--- src/rtl/addsub_seq_n.sv ---
// rtl/addsub_seq_n.sv - chunk-serial N-bit adder/subtractor with overflow and zero flags
//
// Adds or subtracts two N-bit operands K bits per clock, least significant
// chunk first, carrying between chunks through a register.
//
// Ports:
//   clk_i    - clock, all state changes on the rising edge
//   rst_i    - synchronous active-high reset
//   start_i  - operation request, taken only while ready_o=1
//   sub_i    - 1: data0_i - data1_i, 0: data0_i + data1_i
//   sign_i   - 1: signed overflow, 0: unsigned carry/borrow
//   data0_i  - operand A
//   data1_i  - operand B
//   ready_o  - block can accept start_i this cycle
//   done_o   - one-cycle pulse, a new result is on data_o/over_o/zero_o
//   data_o   - result modulo 2^N
//   over_o   - overflow (signed) or carry/borrow (unsigned)
//   zero_o   - data_o equals 0

module addsub_seq_n #(
  parameter int N = 8,
  parameter int K = 4
) (
  input  logic         clk_i,
  input  logic         rst_i,
  input  logic         start_i,
  input  logic         sub_i,
  input  logic         sign_i,
  input  logic [N-1:0] data0_i,
  input  logic [N-1:0] data1_i,
  output logic         ready_o,
  output logic         done_o,
  output logic [N-1:0] data_o,
  output logic         over_o,
  output logic         zero_o
);

  localparam int CHUNKS = N / K;
  localparam int CW     = (CHUNKS > 1) ? $clog2(CHUNKS) : 1;
  localparam logic [CW-1:0] LAST = CW'(CHUNKS - 1);

  typedef enum logic [1:0] {
    IDLE = 2'd0,
    CALC = 2'd1,
    DONE = 2'd2
  } state_e;

  state_e        state_q, state_d;
  logic [CW-1:0] cnt_q, cnt_d;
  logic          carry_q, carry_d;
  logic [N-1:0]  a_q, a_d;
  logic [N-1:0]  b_q, b_d;
  logic [N-1:0]  res_q, res_d;
  logic          sub_q, sub_d;
  logic          sign_q, sign_d;
  logic [N-1:0]  data_q, data_d;
  logic          over_q, over_d;
  logic          zero_q, zero_d;

  logic [K-1:0]  chunk_a;
  logic [K-1:0]  chunk_b;
  logic [K-1:0]  chunk_s;
  logic [K:0]    chunk_sum;
  logic          msb_cin;
  logic          msb_cout;
  logic          over_calc;
  logic [N-1:0]  res_full;

  // One chunk of the ripple add. b_q already holds ~B when subtracting and
  // carry_q starts at 1, so subtraction is A + ~B + 1.
  always_comb begin
    chunk_a   = a_q[cnt_q*K +: K];
    chunk_b   = b_q[cnt_q*K +: K];
    chunk_sum = {1'b0, chunk_a} + {1'b0, chunk_b} + {{K{1'b0}}, carry_q};
    chunk_s   = chunk_sum[K-1:0];
    msb_cout  = chunk_sum[K];
    // Carry into the top bit of a chunk recovered from that bit's sum:
    // s = a ^ b ^ cin  =>  cin = a ^ b ^ s. Only meaningful on the last chunk.
    msb_cin   = chunk_a[K-1] ^ chunk_b[K-1] ^ chunk_s[K-1];
    if (sign_q) begin
      over_calc = msb_cin ^ msb_cout;
    end else if (sub_q) begin
      over_calc = ~msb_cout;
    end else begin
      over_calc = msb_cout;
    end
    res_full                 = res_q;
    res_full[cnt_q*K +: K]   = chunk_s;
  end

  always_comb begin
    state_d = state_q;
    cnt_d   = cnt_q;
    carry_d = carry_q;
    a_d     = a_q;
    b_d     = b_q;
    res_d   = res_q;
    sub_d   = sub_q;
    sign_d  = sign_q;
    data_d  = data_q;
    over_d  = over_q;
    zero_d  = zero_q;

    case (state_q)
      IDLE, DONE: begin
        if (start_i) begin
          state_d = CALC;
          cnt_d   = '0;
          carry_d = sub_i;
          a_d     = data0_i;
          b_d     = sub_i ? ~data1_i : data1_i;
          res_d   = '0;
          sub_d   = sub_i;
          sign_d  = sign_i;
        end else begin
          state_d = IDLE;
        end
      end
      CALC: begin
        // Partial sums stay in res_q; data_o only moves on the final chunk.
        res_d   = res_full;
        carry_d = msb_cout;
        if (cnt_q == LAST) begin
          state_d = DONE;
          cnt_d   = '0;
          carry_d = 1'b0;
          data_d  = res_full;
          over_d  = over_calc;
          zero_d  = (res_full == '0);
        end else begin
          cnt_d = cnt_q + 1'b1;
        end
      end
      default: begin
        state_d = IDLE;
      end
    endcase
  end

  always_ff @(posedge clk_i) begin
    if (rst_i) begin
      state_q <= IDLE;
      cnt_q   <= '0;
      carry_q <= 1'b0;
      a_q     <= '0;
      b_q     <= '0;
      res_q   <= '0;
      sub_q   <= 1'b0;
      sign_q  <= 1'b0;
      data_q  <= '0;
      over_q  <= 1'b0;
      zero_q  <= 1'b0;
    end else begin
      state_q <= state_d;
      cnt_q   <= cnt_d;
      carry_q <= carry_d;
      a_q     <= a_d;
      b_q     <= b_d;
      res_q   <= res_d;
      sub_q   <= sub_d;
      sign_q  <= sign_d;
      data_q  <= data_d;
      over_q  <= over_d;
      zero_q  <= zero_d;
    end
  end

  assign ready_o = (state_q != CALC);
  assign done_o  = (state_q == DONE);
  assign data_o  = data_q;
  assign over_o  = over_q;
  assign zero_o  = zero_q;

endmodule

--- config.mk ---
export PLATFORM = ihp-sg13g2
export DESIGN_NAME = addsub_seq_n
export DESIGN_NICKNAME = d
export VERILOG_FILES = /design/src/rtl/addsub_seq_n.sv
export SDC_FILE = /design/constraint.sdc
export NUM_CORES = 1
export LEC_CHECK = 0
export BUFFER_PORTS_ARGS = -buffer_cell sg13g2_buf_2
export CORE_MARGIN = 22
export CORE_UTILIZATION = 30
export DETAILED_ROUTE_END_ITERATION = 7
export GPL_TIMING_DRIVEN = 0
export PLACE_DENSITY = 0.48
export SKIP_LAST_GASP = 1
export SYNTH_ARGS = -nofsm -noshare
export SYNTH_HDL_FRONTEND = slang
export SYNTH_SLANG_ARGS = --single-unit
--- constraint.sdc ---
create_clock -name clk_i -period 1.5 [get_ports clk_i]
set_clock_uncertainty 0.1 [all_clocks]
set_input_delay 0 -clock clk_i [delete_from_list [all_inputs] [get_ports clk_i]]
set_output_delay 0 -clock clk_i [all_outputs]
set_load 0.01 [all_outputs]
--- ihp-sg13g2_excerpts/config.mk ---
# Some lines of ihp-sg13g2/config.mk
# A value set with ?= is a default, which the design's own settings replace.
export DONT_USE_CELLS += \
sg13g2_lgcp_1 \
sg13g2_sighold \
sg13g2_slgcp_1 \
sg13g2_dfrbp_2
export IO_PLACER_V ?= Metal2
export IO_PLACER_H ?= Metal3
export CORE_MARGIN ?= 17.5
export PLACE_DENSITY ?= 0.65
export MIN_ROUTING_LAYER    ?= Metal2
export MAX_ROUTING_LAYER    ?= Metal5
--- ihp-sg13g2_excerpts/tech.lef ---
# Some lines of ihp-sg13g2/lef/sg13g2_tech.lef
LAYER Metal1
  TYPE ROUTING ;
  DIRECTION HORIZONTAL ;
  PITCH 0.42 ;
  WIDTH 0.16 ;
END Metal1
LAYER Metal2
  TYPE ROUTING ;
  DIRECTION VERTICAL ;
  PITCH 0.48 ;
  WIDTH 0.20 ;
END Metal2
LAYER Metal3
  TYPE ROUTING ;
  DIRECTION HORIZONTAL ;
  PITCH 0.42 ;
  WIDTH 0.20 ;
END Metal3
LAYER Metal4
  TYPE ROUTING ;
  DIRECTION VERTICAL ;
  PITCH 0.48 ;
  WIDTH 0.20 ;
END Metal4
LAYER Metal5
  TYPE ROUTING ;
  DIRECTION HORIZONTAL ;
  PITCH 0.42 ;
  WIDTH 0.20 ;
END Metal5
# Some lines of ihp-sg13g2/lef/sg13g2_stdcell.lef
SITE CoreSite
  CLASS CORE ;
  SIZE 0.48 BY 3.78 ;
END CoreSite
--- ihp-sg13g2_excerpts/setRC.tcl ---
# Some lines of ihp-sg13g2/setRC.tcl
# kohm/um and pF/um, for estimates until the routed wires are extracted.
set_layer_rc -layer Metal2 -resistance 2.53519E-03 -capacitance 1.69121E-04
set_layer_rc -layer Metal3 -resistance 1.54329E-03 -capacitance 1.82832E-04
set_layer_rc -layer Metal4 -resistance 6.31424E-04 -capacitance 1.66454E-04
set_layer_rc -layer Metal5 -resistance 6.84051E-04 -capacitance 8.57431E-05
set_wire_rc -signal -resistance 2.07259E-03 -capacitance 1.73072E-04
set_wire_rc -clock -resistance 2.48603E-03 -capacitance 1.44812E-04
--- ihp-sg13g2_excerpts/cells.lib ---
/* Excerpt of the cell library that the flow read, with its values unchanged. It holds, for a
   selection of cell families, the type with the most total area after synthesis of run 1. Some
   cells of the worst setup path after layout of run 1 are included. Some of that path's arcs have
   their delay table, with only the index points near the path's slews and loads. Where several
   tables fit an arc's edges, the slowest sets its delay; tables that set no delay on this path are
   left out. Further tables are examples, with their first few index points only. Other cells,
   attributes and tables are omitted. */
/* ihp-sg13g2/lib/sg13g2_stdcell_typ_1p20V_25C.lib */
library (sg13g2_stdcell_typ_1p20V_25C) {
  delay_model : table_lookup;
  capacitive_load_unit (1,pf);
  leakage_power_unit : "1pW";
  time_unit : "1ns";
  voltage_unit : "1V";
  nom_temperature : 25;
  nom_voltage : 1.2;
  operating_conditions (sg13g2_stdcell_typ_1p20V_25C) {
    process : 1;
    temperature : 25;
    voltage : 1.2;
  }
  power_lut_template (POWER_7x7ds1) {
    variable_1 : input_transition_time;
    variable_2 : total_output_net_capacitance;
  }
  lu_table_template (TIMING_DELAY_7x7ds1) {
    variable_1 : input_net_transition;
    variable_2 : total_output_net_capacitance;
  }
  power_lut_template (passive_POWER_7x1ds1) {
    variable_1 : input_transition_time;
  }
  cell (sg13g2_a21oi_1) {
    area : 9.072;
    cell_leakage_power : 114.477;
    pin (Y) {
      direction : "output";
      function : "!((A1*A2)+B1)";
    }
    pin (A1) {
      direction : "input";
      capacitance : 0.00301392;
      rise_capacitance : 0.00298592;
      fall_capacitance : 0.00304192;
    }
    pin (A2) {
      direction : "input";
      capacitance : 0.00304949;
      rise_capacitance : 0.00309582;
      fall_capacitance : 0.00300316;
    }
    pin (B1) {
      direction : "input";
      capacitance : 0.00287829;
      rise_capacitance : 0.0029488;
      fall_capacitance : 0.00280779;
    }
  }
  cell (sg13g2_a21oi_2) {
    area : 14.5152;
    pin (Y) {
      direction : "output";
      function : "!((A1*A2)+B1)";
      timing () {
        related_pin : "A2";
        timing_sense : negative_unate;
        timing_type : combinational;
        cell_rise (TIMING_DELAY_7x7ds1) {
          index_1 ("0.0186, 0.0966");
          index_2 ("0.001, 0.0468");
          values ( \
            "0.0509954, 0.185723", \
            "0.0785486, 0.218856" \
          );
        }
      }
    }
    pin (A1) {
      direction : "input";
      capacitance : 0.00581304;
      rise_capacitance : 0.00575811;
      fall_capacitance : 0.00586796;
    }
    pin (A2) {
      direction : "input";
      capacitance : 0.00608028;
      rise_capacitance : 0.00617136;
      fall_capacitance : 0.0059892;
    }
    pin (B1) {
      direction : "input";
      capacitance : 0.00564011;
      rise_capacitance : 0.00578165;
      fall_capacitance : 0.00549856;
    }
  }
  cell (sg13g2_a221oi_1) {
    area : 14.5152;
    pin (Y) {
      direction : "output";
      function : "!((A1*A2)+(B1*B2)+C1)";
      timing () {
        related_pin : "B2";
        timing_sense : negative_unate;
        timing_type : combinational;
        when : "(A1 * !A2 * B1 * !C1)";
        cell_rise (TIMING_DELAY_7x7ds1) {
          index_1 ("0.0186, 0.0966");
          index_2 ("0.001, 0.0234, 0.039");
          values ( \
            "0.107336, 0.3069, 0.444153", \
            "0.136267, 0.33759, 0.475176" \
          );
        }
      }
    }
    pin (A1) {
      direction : "input";
      capacitance : 0.00296655;
      rise_capacitance : 0.00294125;
      fall_capacitance : 0.00299185;
    }
    pin (A2) {
      direction : "input";
      capacitance : 0.00300247;
      rise_capacitance : 0.00305076;
      fall_capacitance : 0.00295419;
    }
    pin (B1) {
      direction : "input";
      capacitance : 0.00292453;
      rise_capacitance : 0.00291621;
      fall_capacitance : 0.00293285;
    }
    pin (B2) {
      direction : "input";
      capacitance : 0.00302059;
      rise_capacitance : 0.00308525;
      fall_capacitance : 0.00295594;
    }
    pin (C1) {
      direction : "input";
      capacitance : 0.0028559;
      rise_capacitance : 0.00293337;
      fall_capacitance : 0.00277843;
    }
  }
  cell (sg13g2_buf_16) {
    area : 45.36;
    pin (X) {
      direction : "output";
      function : "A";
      timing () {
        related_pin : "A";
        timing_sense : positive_unate;
        timing_type : combinational;
        cell_rise (TIMING_DELAY_7x7ds1) {
          index_1 ("0.0186, 0.0966");
          index_2 ("0.001, 0.3744");
          values ( \
            "0.0559696, 0.129942", \
            "0.09361, 0.168776" \
          );
        }
      }
    }
    pin (A) {
      direction : "input";
      capacitance : 0.0170499;
      rise_capacitance : 0.0173358;
      fall_capacitance : 0.016764;
    }
  }
  cell (sg13g2_dfrbpq_1) {
    area : 48.9888;
    cell_leakage_power : 510.516;
    pin (Q) {
      direction : "output";
      function : "IQ";
    }
    pin (CLK) {
      direction : "input";
      capacitance : 0.00276968;
      rise_capacitance : 0.00296935;
      fall_capacitance : 0.00253673;
      internal_power () {
        rise_power (passive_POWER_7x1ds1) {
          index_1 ("0.0186, 0.0966, 0.174");
          values ( \
            "0.0110468, 0.0106605, 0.0106869" \
          );
        }
      }
    }
    pin (D) {
      direction : "input";
      capacitance : 0.00141962;
      rise_capacitance : 0.00140953;
      fall_capacitance : 0.00142972;
    }
    pin (RESET_B) {
      direction : "input";
      capacitance : 0.00508666;
      rise_capacitance : 0.00509659;
      fall_capacitance : 0.00507838;
    }
    ff (IQ,IQN) {
      clear : "RESET_B'";
      clocked_on : "CLK";
      next_state : "D";
    }
  }
  cell (sg13g2_dfrbpq_2) {
    area : 50.8032;
    pin (Q) {
      direction : "output";
      function : "IQ";
      timing () {
        related_pin : "CLK";
        timing_sense : non_unate;
        timing_type : rising_edge;
        cell_rise (TIMING_DELAY_7x7ds1) {
          index_1 ("0.0186, 0.0966, 0.174");
          index_2 ("0.001, 0.0468, 0.078");
          values ( \
            "0.167479, 0.239245, 0.282804", \
            "0.205028, 0.276785, 0.320311", \
            "0.230715, 0.302456, 0.345941" \
          );
        }
      }
    }
    pin (CLK) {
      direction : "input";
      capacitance : 0.00277906;
      rise_capacitance : 0.00297907;
      fall_capacitance : 0.00254571;
    }
    pin (D) {
      direction : "input";
      capacitance : 0.00142328;
      rise_capacitance : 0.00141333;
      fall_capacitance : 0.00143324;
    }
    pin (RESET_B) {
      direction : "input";
      capacitance : 0.00513072;
      rise_capacitance : 0.00514108;
      fall_capacitance : 0.00512209;
    }
    ff (IQ,IQN) {
      clear : "RESET_B'";
      clocked_on : "CLK";
      next_state : "D";
    }
  }
  cell (sg13g2_mux2_2) {
    area : 19.9584;
    pin (X) {
      direction : "output";
      function : "(!S*A0)+(S*A1)";
      timing () {
        related_pin : "S";
        timing_sense : negative_unate;
        timing_type : combinational;
        when : "(A0 * !A1)";
        cell_fall (TIMING_DELAY_7x7ds1) {
          index_1 ("0.0186, 0.0966, 0.174");
          index_2 ("0.001, 0.0468, 0.078");
          values ( \
            "0.15996, 0.238554, 0.27659", \
            "0.193317, 0.272163, 0.310003", \
            "0.214624, 0.293276, 0.331283" \
          );
        }
      }
    }
    pin (A0) {
      direction : "input";
      capacitance : 0.00277208;
      rise_capacitance : 0.00281155;
      fall_capacitance : 0.0027326;
    }
    pin (A1) {
      direction : "input";
      capacitance : 0.00287527;
      rise_capacitance : 0.00291488;
      fall_capacitance : 0.00283566;
    }
    pin (S) {
      direction : "input";
      capacitance : 0.00504218;
      rise_capacitance : 0.0050886;
      fall_capacitance : 0.00499575;
    }
  }
  cell (sg13g2_nand2_1) {
    area : 7.2576;
    cell_leakage_power : 81.2456;
    pin (Y) {
      direction : "output";
      function : "!(A*B)";
      internal_power () {
        related_pin : "B";
        rise_power (POWER_7x7ds1) {
          index_1 ("0.0186, 0.0966");
          index_2 ("0.001, 0.0234");
          values ( \
            "0.00191815, 0.00206323", \
            "0.00176814, 0.00192937" \
          );
        }
      }
    }
    pin (A) {
      direction : "input";
      capacitance : 0.00288593;
      rise_capacitance : 0.00292764;
      fall_capacitance : 0.00284422;
    }
    pin (B) {
      direction : "input";
      capacitance : 0.00297812;
      rise_capacitance : 0.00309603;
      fall_capacitance : 0.0028602;
    }
  }
  cell (sg13g2_or2_2) {
    area : 10.8864;
    pin (X) {
      direction : "output";
      function : "(A+B)";
      timing () {
        related_pin : "B";
        timing_sense : positive_unate;
        timing_type : combinational;
        cell_fall (TIMING_DELAY_7x7ds1) {
          index_1 ("0.0186, 0.0966");
          index_2 ("0.001, 0.0468");
          values ( \
            "0.114227, 0.192783", \
            "0.148559, 0.22736" \
          );
        }
      }
    }
    pin (A) {
      direction : "input";
      capacitance : 0.00245609;
      rise_capacitance : 0.00244437;
      fall_capacitance : 0.00246782;
    }
    pin (B) {
      direction : "input";
      capacitance : 0.00228363;
      rise_capacitance : 0.00233603;
      fall_capacitance : 0.00223122;
    }
  }
  cell (sg13g2_xor2_1) {
    area : 14.5152;
    cell_leakage_power : 184.817;
    pin (X) {
      direction : "output";
      function : "(A^B)";
    }
    pin (A) {
      direction : "input";
      capacitance : 0.00574527;
      rise_capacitance : 0.00581365;
      fall_capacitance : 0.00567688;
    }
    pin (B) {
      direction : "input";
      capacitance : 0.00513561;
      rise_capacitance : 0.00521677;
      fall_capacitance : 0.00505445;
    }
  }
}
Word level (Yosys, flattened, before mapping)
Cells that the tools add are included.
W data, S select, Z words.

word-level totals
  register bits = 40
  logic and storage cells = 51

operators by class
  add/subtract/negate cells = 4
  equal/unequal tests = 5
  shifts and indexed selects = 4
  mux-type cells = 15
  bitwise gates (word level) = 5
  reduce and logical (&&, ||, !) cells = 7

operator list
  cell                      number
  $neg A3 Y34               1
  $shift A4 B34 Y8 const A  1
  $shiftx A4 B34 Y8         1
  $mux W8                   2
  $pmux W8 S2               1
  $shiftx A8 B4 Y4          2
  $bwmux W8                 1
  $logic_not A8 Y1          1
  $not A8 Y8                1
  $mux W1                   7
  $reduce_and A2 Y1         3
  $add A4 B4 Y5             1
  $add A5 B1 Y5             1
  $ne A2 B2 Y1 const B      2
  $pmux W1 S2               2
  $pmux W2 S2               1
  $xor A1 B1 Y1             3
  $eq A2 B1 Y1 const B      1
  $eq A2 B2 Y1 const B      1
  $logic_not A2 Y1          1
  $mux W2                   1
  $ne A2 B1 Y1 const B      1
  $reduce_bool A2 Y1        1
  $reduce_or A2 Y1          1
  2 further kinds           2

Logic depth before layout (Yosys ltp)
Gate-level depths: netlist of run 1.

  depth after elaboration = 6
  depth in mapped cells = 7
  depth with buffers taken out = 6

Worst setup path before layout of run 1
OpenSTA, ideal clock, no wires.

  kind = flip-flop to flip-flop
  start point = register cnt_q
  end point = register over_q, in the netlist over_o
  setup time = 0.139 ns
  data arrival time = 1.229 ns
  required time = 1.261 ns
  path slack = 0.032 ns
  cell stages (with the launch flop) = 7
  period minus slack after synthesis = 1.468 ns
  path through = dfrbpq_1 > buf_16 > mux2_2 > nor4_1 > or3_2 > mux2_2 > a221oi_1

on the way
  longest elaborated chain between the ends = 6
  elaborated cells between the ends (all ways) = 11
  those cells by class = add/sub: 2; shift: 2; mux: 2; bitwise: 4; reduce/logical: 1

ends and longest elaborated chain
  what                                                line    text
  start, declared                                     49      logic [CW-1:0] cnt_q, cnt_d;
  start signal, assigned                              155     cnt_q <= cnt_d;
  $shiftx A8 B4 Y4, on equally long branches          72, 73
  $add A4 B4 Y5                                       74      chunk_sum = {1'b0, chunk_a} + {1'b0, chunk_b} + {{K{1'b0}}, carry_q};
  $add A5 B1 Y5                                       74
  $xor A1 B1 Y1 / $not A1 Y1 (equally long branches)  79, 83
  $xor A1 B1 Y1 / $mux W1 (equally long branches)     81, 82
  $mux W1                                             80      if (sign_q) begin
  end signal, assigned                                163     over_q <= over_d;
  end, declared                                       57      logic over_q, over_d;

Parallel ways exist; a longest one is shown, timed or not.
A chain may end at the register's enable or synchronous reset.

Worst setup path in the final report of run 1
Same ends and word-level chain as after synthesis.

The excerpt's cells in the synthesized netlist of run 1
instances and area
  library cell                   number  area (um^2)
  dfrbpq_1                       37      1812.6
  nand2_1                        43      312.1
  a21oi_1                        30      272.2
  xor2_1                         14      203.2
  a221oi_1                       6       87.1
  mux2_2                         3       59.9
  buf_16                         1       45.4
  or2_2                          1       10.9
  types not in the excerpt (22)  113     1081.3
  total                          248     3884.6

Cell delays on the worst setup path of the routed design of run 1
Loads are pin plus wire capacitance. Wire resistance can move a delay away from a plain table lookup.

start of the path
  kind = flip-flop to flip-flop
  launch clock arrival = 0.2328 ns

arc by arc
  library cell  timing arc  transitions   input wire delay (ns)  input transition (ns)  load capacitance (pF)  cell delay (ns)
  dfrbpq_2      CLK -> Q    rise -> rise  0.0000                 0.0401                 0.0178                 0.2040
  buf_16        A -> X      rise -> rise  0.0001                 0.0486                 0.0490                 0.0798
  mux2_2        S -> X      rise -> fall  0.0010                 0.0268                 0.0260                 0.2061
  or2_2         B -> X      fall -> fall  0.0004                 0.0712                 0.0075                 0.1486
  a21oi_2       A2 -> Y     fall -> rise  0.0001                 0.0396                 0.0202                 0.1154
  or3_2         A -> X      rise -> rise  0.0002                 0.1083                 0.0160                 0.1473
  mux2_2        S -> X      rise -> fall  0.0002                 0.0492                 0.0037                 0.1776
  a221oi_1      B2 -> Y     fall -> rise  0.0000                 0.0378                 0.0035                 0.1367

at the end point
  data arrival time = 1.4504 ns
  required time = 1.4926 ns
  path slack = 0.0422 ns

==> results of run 1 <==
[kinds of logic (layout without fill, tap and decap cells)]
family                 count (synthesis)  in the layout  share of synthesized area [%]
AND/OR/NAND/NOR                      114            114                           24.6
AO/OA/AOI/OAI                         47             47                           12.0
flip-flops                            37             37                           46.7
XOR/XNOR                              22             22                           8.22
buffers and inverters                 21            106                           5.46
multiplexers                           6              6                           2.94
other                                  1             37                          0.187
[path summary, 6_finish.rpt]
| check | endpoint | startpoint | slack, ns |
|---|---|---|---|
| max | over_o | cnt_q | 0.04 |
| min | res_q[3] | start_i | 0.05 |
| max reg2reg | over_o | cnt_q | 0.04 |
| min reg2reg | res_q[7] | res_q[7] | 0.19 |
[synth_stat cells (all sizes together)]
cell type	number	share of area, %
nand2	43	8.0
dfrbpq	37	47
a21oi	30	7.0
nor2	27	5.0
nor3	16	4.3
buf	14	4.4
xor2	14	5.2
o21ai	9	2.1
xnor2	8	3.0
inv	7	1.0
a221oi	6	2.2
mux2	6	2.9
nand3	6	1.4
nor4	6	1.7
nor2b	4	0.93
or2	4	0.98
and2	3	0.70
nand2b	2	0.47
a21o	1	0.33
a22oi	1	0.28
nand4	1	0.28
or3	1	0.37
or4	1	0.37
tiehi	1	0.19
[cell usage in the layout (no fill, tap or decap), drive strengths merged]
cell type and count:
nand2 43, nand2b 2, or2 4, xor2 14
dlygate4sd3 20, inv 10, nand4 1, o21ai 9
xnor2 8, buf 76, and2 3, or3 1
tiehi 37, a221oi 6, or4 1, a21oi 30
nor2 27, mux2 6, a22oi 1, nor3 16
a21o 1, dfrbpq 37, nand3 6, nor4 6
nor2b 4
[metal layers]
metal / routed length (um) / GRT usage (%) / vias up
Metal1: - / - / 1080
Metal2: 4500 / 12.9 / 858
Metal3: 3660 / 7.56 / 21
Metal4: 126 / 0 / 0
Metal5: 0 / 0 / -
[final cells by class]
| class | instances | area share, % |
|---|---|---|
| buffer | 14 | 3.36 |
| clock buffer | 9 | 2.55 |
| clock inverter | 3 | 0.318 |
| inverter | 7 | 0.778 |
| multi-input combinational | 189 | 36.7 |
| sequential | 37 | 35.4 |
| tie | 37 | 5.24 |
| timing repair buffer | 73 | 15.7 |
[report_power, final]
part           internal, uW  total (uW)  switching [uW]
registers              1400        1430            33.1
clock network           225         454             228
logic                   166         336             169
total                  1790        2220             430
[critical path, cell delays in order (launching register included)]
cell      delay, ns
dfrbpq_2       0.20
buf_16         0.08
mux2_2         0.21
or2_2          0.15
a21oi_2        0.12
or3_2          0.15
mux2_2         0.18
a221oi_1       0.14
[registers in the layout, summed over array words and instances, names as in the netlist]
| name | cells |
|---|---|
| a_q | 8 |
| b_q | 8 |
| data_o | 8 |
| res_q | 5 |
| state_q | 2 |
| carry_q | 1 |
| cnt_q | 1 |
| over_o | 1 |
| sign_q | 1 |
| sub_q | 1 |
| zero_o | 1 |
[what timing repair did]
action	CTS	global route
setup endpoints to repair	2	19
hold endpoints to repair	18	0
hold buffers	20	0
setup buffers	2	10
resized for setup	3	4
pin swaps	1	8
gates cloned	0	0
[metrics by stage]
stage	std cells	hold slack (ns)	utilization (%)	power (uW)
global route	369	0.0434	41.3	2320
CTS	359	0.0360	40.4	2230
global placement	314	0.0721	35.6	1720
detailed placement	325	0.0747	36.2	1730
floorplan	284	0.00496	-	1640
finish	369	0.0511	41.3	2220
==> results.json, run 1 <==
{
  "outcome": "finished clean",
  "cts_tree": "built",
  "required_ns": 1.49,
  "grt_setup_unrepaired": "yes",
  "yosys_register_bits": 37,
  "wl_per_cell_um": 22.4,
  "seqCellArea_um2": 1820,
  "path_clk_slew_ns": 0.04,
  "clockBufferDepth": 2,
  "drc": 0,
  "grt_first_pass_wirelength_um": 13000,
  "maxSlewViolCount": 0,
  "syn_area_um2": 3880,
  "setup.worst_path.class": "reg2reg",
  "taps": 0,
  "viasPerCell": 5.31,
  "r2r_cells": 7,
  "post_dp_cell_area_um2": 4500,
  "leakagePower_uw": 0.474,
  "ys_warn_count": 1,
  "grt_overflow": 0,
  "port_buffers": 30,
  "ir_worst_vdd_v": 0.00508,
  "finalSetupViolCount": 0,
  "multiInputGateArea_um2": 1880,
  "drive_above_1_share_pct": 16.5,
  "fillers": 812,
  "fin_nets": 389,
  "clockRootBuffer": "buf_4",
  "drv_cap": 0,
  "relSlewSlack_pct": 89.7,
  "dp_slack_ns": -0.0710,
  "die_y_um": 158,
  "hold_depth": 5,
  "min_path_type": "in2reg",
  "ant_nets": 0,
  "syn_area_per_cell_um2": 15.7,
  "cp.arrival_ns": 1.45,
  "yosys.cell_types.count": 30,
  "worstSetupEndpointType": "flop",
  "grt_pass1_vias": 2047,
  "period_share_pct": 97.2,
  "post-route-min-period_ns": 1.46,
  "start_kind": "flop",
  "grt_max_degree": 9,
  "fin_ws_ns": 0.0422,
  "drt_iter0_drc": 86,
  "dr.pass1.iters": 4,
  "seq_area_frac_synth_pct": 46.7,
  "stdcell_area_um2": 5130,
  "fanout_violations": 0,
  "num_vias": 1959,
  "track_usage_pct": 4.95,
  "final.setup.tns_ns": 0,
  "h-tree-depth": 3,
  "clock_latency_ns": 0.23,
  "drt_wl_total_um": 8280,
  "crit_fanout": 8,
  "start_util_pct": 31.3,
  "tightest_slew_ns": 0.258,
  "area_delta_synth_final_pct": 32.0,
  "antenna_found_initial": 0,
  "core_um2": 12400,
  "power.density_nw_per_um2": 433,
  "numCtsBuffers": 9,
  "dp_hpwl_um": 6420,
  "finalHoldViolations": 0,
  "die_area_um2": 24900,
  "io_pins": 33,
  "gp_congestion": 0.487,
  "clock.fmax_ghz": 0.686,
  "die_w_um": 158,
  "antenna_cells": 0,
  "num_rows": 29,
  "synthCells": 248,
  "clkSinkCount": 37
}
No activity file was read; power rests on OpenSTA's default activity.
==> run 2, diff against run 1 <==
- RECOVER_POWER: not set -> 50
==> run 2 against run 1 <==
Flip-flop and latch count did not move. Die area did not move. Via count barely moved. Count of clock-buffer cells in the layout did not move. Largest cell class unchanged. Largest power group unchanged. Highest routed layer unchanged.
==> results.json, run 2 (synthesis gave the netlist of run 1 again) <==
{
  "outcome": "finished clean",
  "drive_above_1_share_pct": 13.3,
  "dp_hpwl_um": 6420,
  "track_usage_pct": 4.95,
  "start_kind": "flop",
  "viasPerCell": 5.31,
  "fillers": 820,
  "fanout_violations": 0,
  "die_area_um2": 24900,
  "crit_slowest_cell": "mux2_2",
  "rr_startpoint": "cnt_q",
  "post-route-min-period_ns": 1.46,
  "clock.fmax_ghz": 0.686,
  "antenna_cells": 0,
  "startpoint": "cnt_q",
  "finalSetupViolCount": 0,
  "wl_per_cell_um": 22.3,
  "io_pins": 33,
  "grt_pass1_vias": 2047,
  "drt_wl_total_um": 8230,
  "die_w_um": 158,
  "wl_metal4_um": 132,
  "port_buffers": 30,
  "clockBufferDepth": 2,
  "ir_worst_vdd_v": 0.00563,
  "antenna_found_initial": 0,
  "worstSetupEndpointType": "flop",
  "tightest_slew_ns": 0.258,
  "clkSinkCount": 37,
  "drt_iter0_drc": 91,
  "drv_cap": 0,
  "clock_latency_ns": 0.23,
  "clockRootBuffer": "buf_4",
  "finalHoldViolations": 0,
  "fin_nets": 389,
  "cp.arrival_ns": 1.45,
  "timing.reg2reg.setup_slack_ns": 0.04,
  "crit_family": "multiplexers",
  "final_cell_mix": "nand2_1 (43), buf_1 (41), tiehi (37), dfrbpq_1 (35), a21oi_1 (29)",
  "grt_first_pass_wirelength_um": 13000,
  "wl_metal2_um": 4500,
  "grt_max_degree": 9,
  "ant_nets": 0,
  "crit_top_cell": "mux2_2",
  "power.density_nw_per_um2": 435,
  "leakagePower_uw": 0.473,
  "path_clk_slew_ns": 0.04,
  "num_vias": 1960,
  "dr_wl_metal3_um": 3600,
  "required_ns": 1.49,
  "maxSlewViolCount": 0,
  "start_util_pct": 31.3,
  "path_cells": "buf_16, mux2_2, or2_2, a21oi_2, or3_2, mux2_2, a221oi_1",
  "r2r_cells": 7,
  "stdcell_area_um2": 5110,
  "crit_end": "over_o",
  "fin_ws_ns": 0.0425,
  "hold_ws_ns": 0.0513,
  "cp.depth": 7,
  "drc": 0,
  "relSlewSlack_pct": 89.7,
  "gp_congestion": 0.487,
  "h-tree-depth": 3,
  "num_rows": 29,
  "numCtsBuffers": 9,
  "cts_tree": "built",
  "period_share_pct": 97.2,
  "crit_path_max_incr_delay_ns": 0.21,
  "rr_endpoint": "over_o",
  "mostFrequentLayoutCell": "nand2_1",
  "dp_slack_ns": -0.0710,
  "crit_buf_inv": 1,
  "post_dp_cell_area_um2": 4500,
  "dr.pass1.iters": 4,
  "taps": 0,
  "min_path_type": "in2reg",
  "grt_setup_unrepaired": "yes",
  "die_y_um": 158,
  "final.setup.tns_ns": 0,
  "final_core_util_pct": 41.1,
  "core_um2": 12400,
  "grt_overflow": 0,
  "area_delta_synth_final_pct": 31.4,
  "setup.worst_path.class": "reg2reg",
  "crit_fanout": 8
}
## run 2: changes by cell type in the layout (fill, tap and decap cells not counted)
| cell | previous run | this run |
|---|---|---|
| buf_1 | 29 | 41 |
| buf_2 | 33 | 21 |
## run 2: metal layers
layer	vias up	part of all wire, %	track usage (%)
Metal1	1079	-	-
Metal2	858	55	12.9
Metal3	23	44	7.56
Metal4	0	1.6	0
Metal5	-	0	0
## run 2: power breakdown
group	internal (uW)	switching, uW
registers	1400	32.9
clock network	225	228
logic	165	169
total	1790	430
## run 2: layout make-up
type / instances / area, um^2 / share of cell area [%]
sequential: 37 / 1820 / 35.6
tie: 37 / 269 / 5.26
clock inverter: 3 / 16.3 / 0.320
buffer: 14 / 172 / 3.38
inverter: 7 / 39.9 / 0.782
clock buffer: 9 / 131 / 2.56
multi-input combinational: 189 / 1880 / 36.8
timing repair buffer: 73 / 782 / 15.3
## run 2: timing repair
| item | in CTS | in global routing |
|---|---|---|
| setup endpoints to repair | 2 | 19 |
| pin swaps | 1 | 8 |
| setup buffers | 2 | 10 |
| gates resized for setup | 3 | 4 |
| hold buffers | 20 | 0 |
| hold endpoints to repair | 18 | 0 |
| cloned | 0 | 0 |
## run 2: worst min-delay path by stage
stage / startpoint / end / slack (ns) / cells past startpoint
floorplan: data0_i[0] / a_q[0] / 0.005 / 2
global placement: data0_i[7] / a_q[7] / 0.07 / 3
detailed placement: data0_i[5] / a_q[5] / 0.07 / 3
CTS: start_i / res_q[3] / 0.04 / 5
global route: start_i / res_q[0] / 0.04 / 5
finish: start_i / res_q[3] / 0.05 / 5
## run 2: stage by stage
stage	instances	total power [uW]
floorplan	284	1640
global placement	314	1720
detailed placement	325	1730
CTS	359	2230
global route	369	2320
finish	369	2220
## run 2: worst min-delay path: stages
cell and delay [ns]:
buf_2 0.06, nand2b_1 0.05, buf_1 0.13, nand3_1 0.07, a21oi_1 0.05
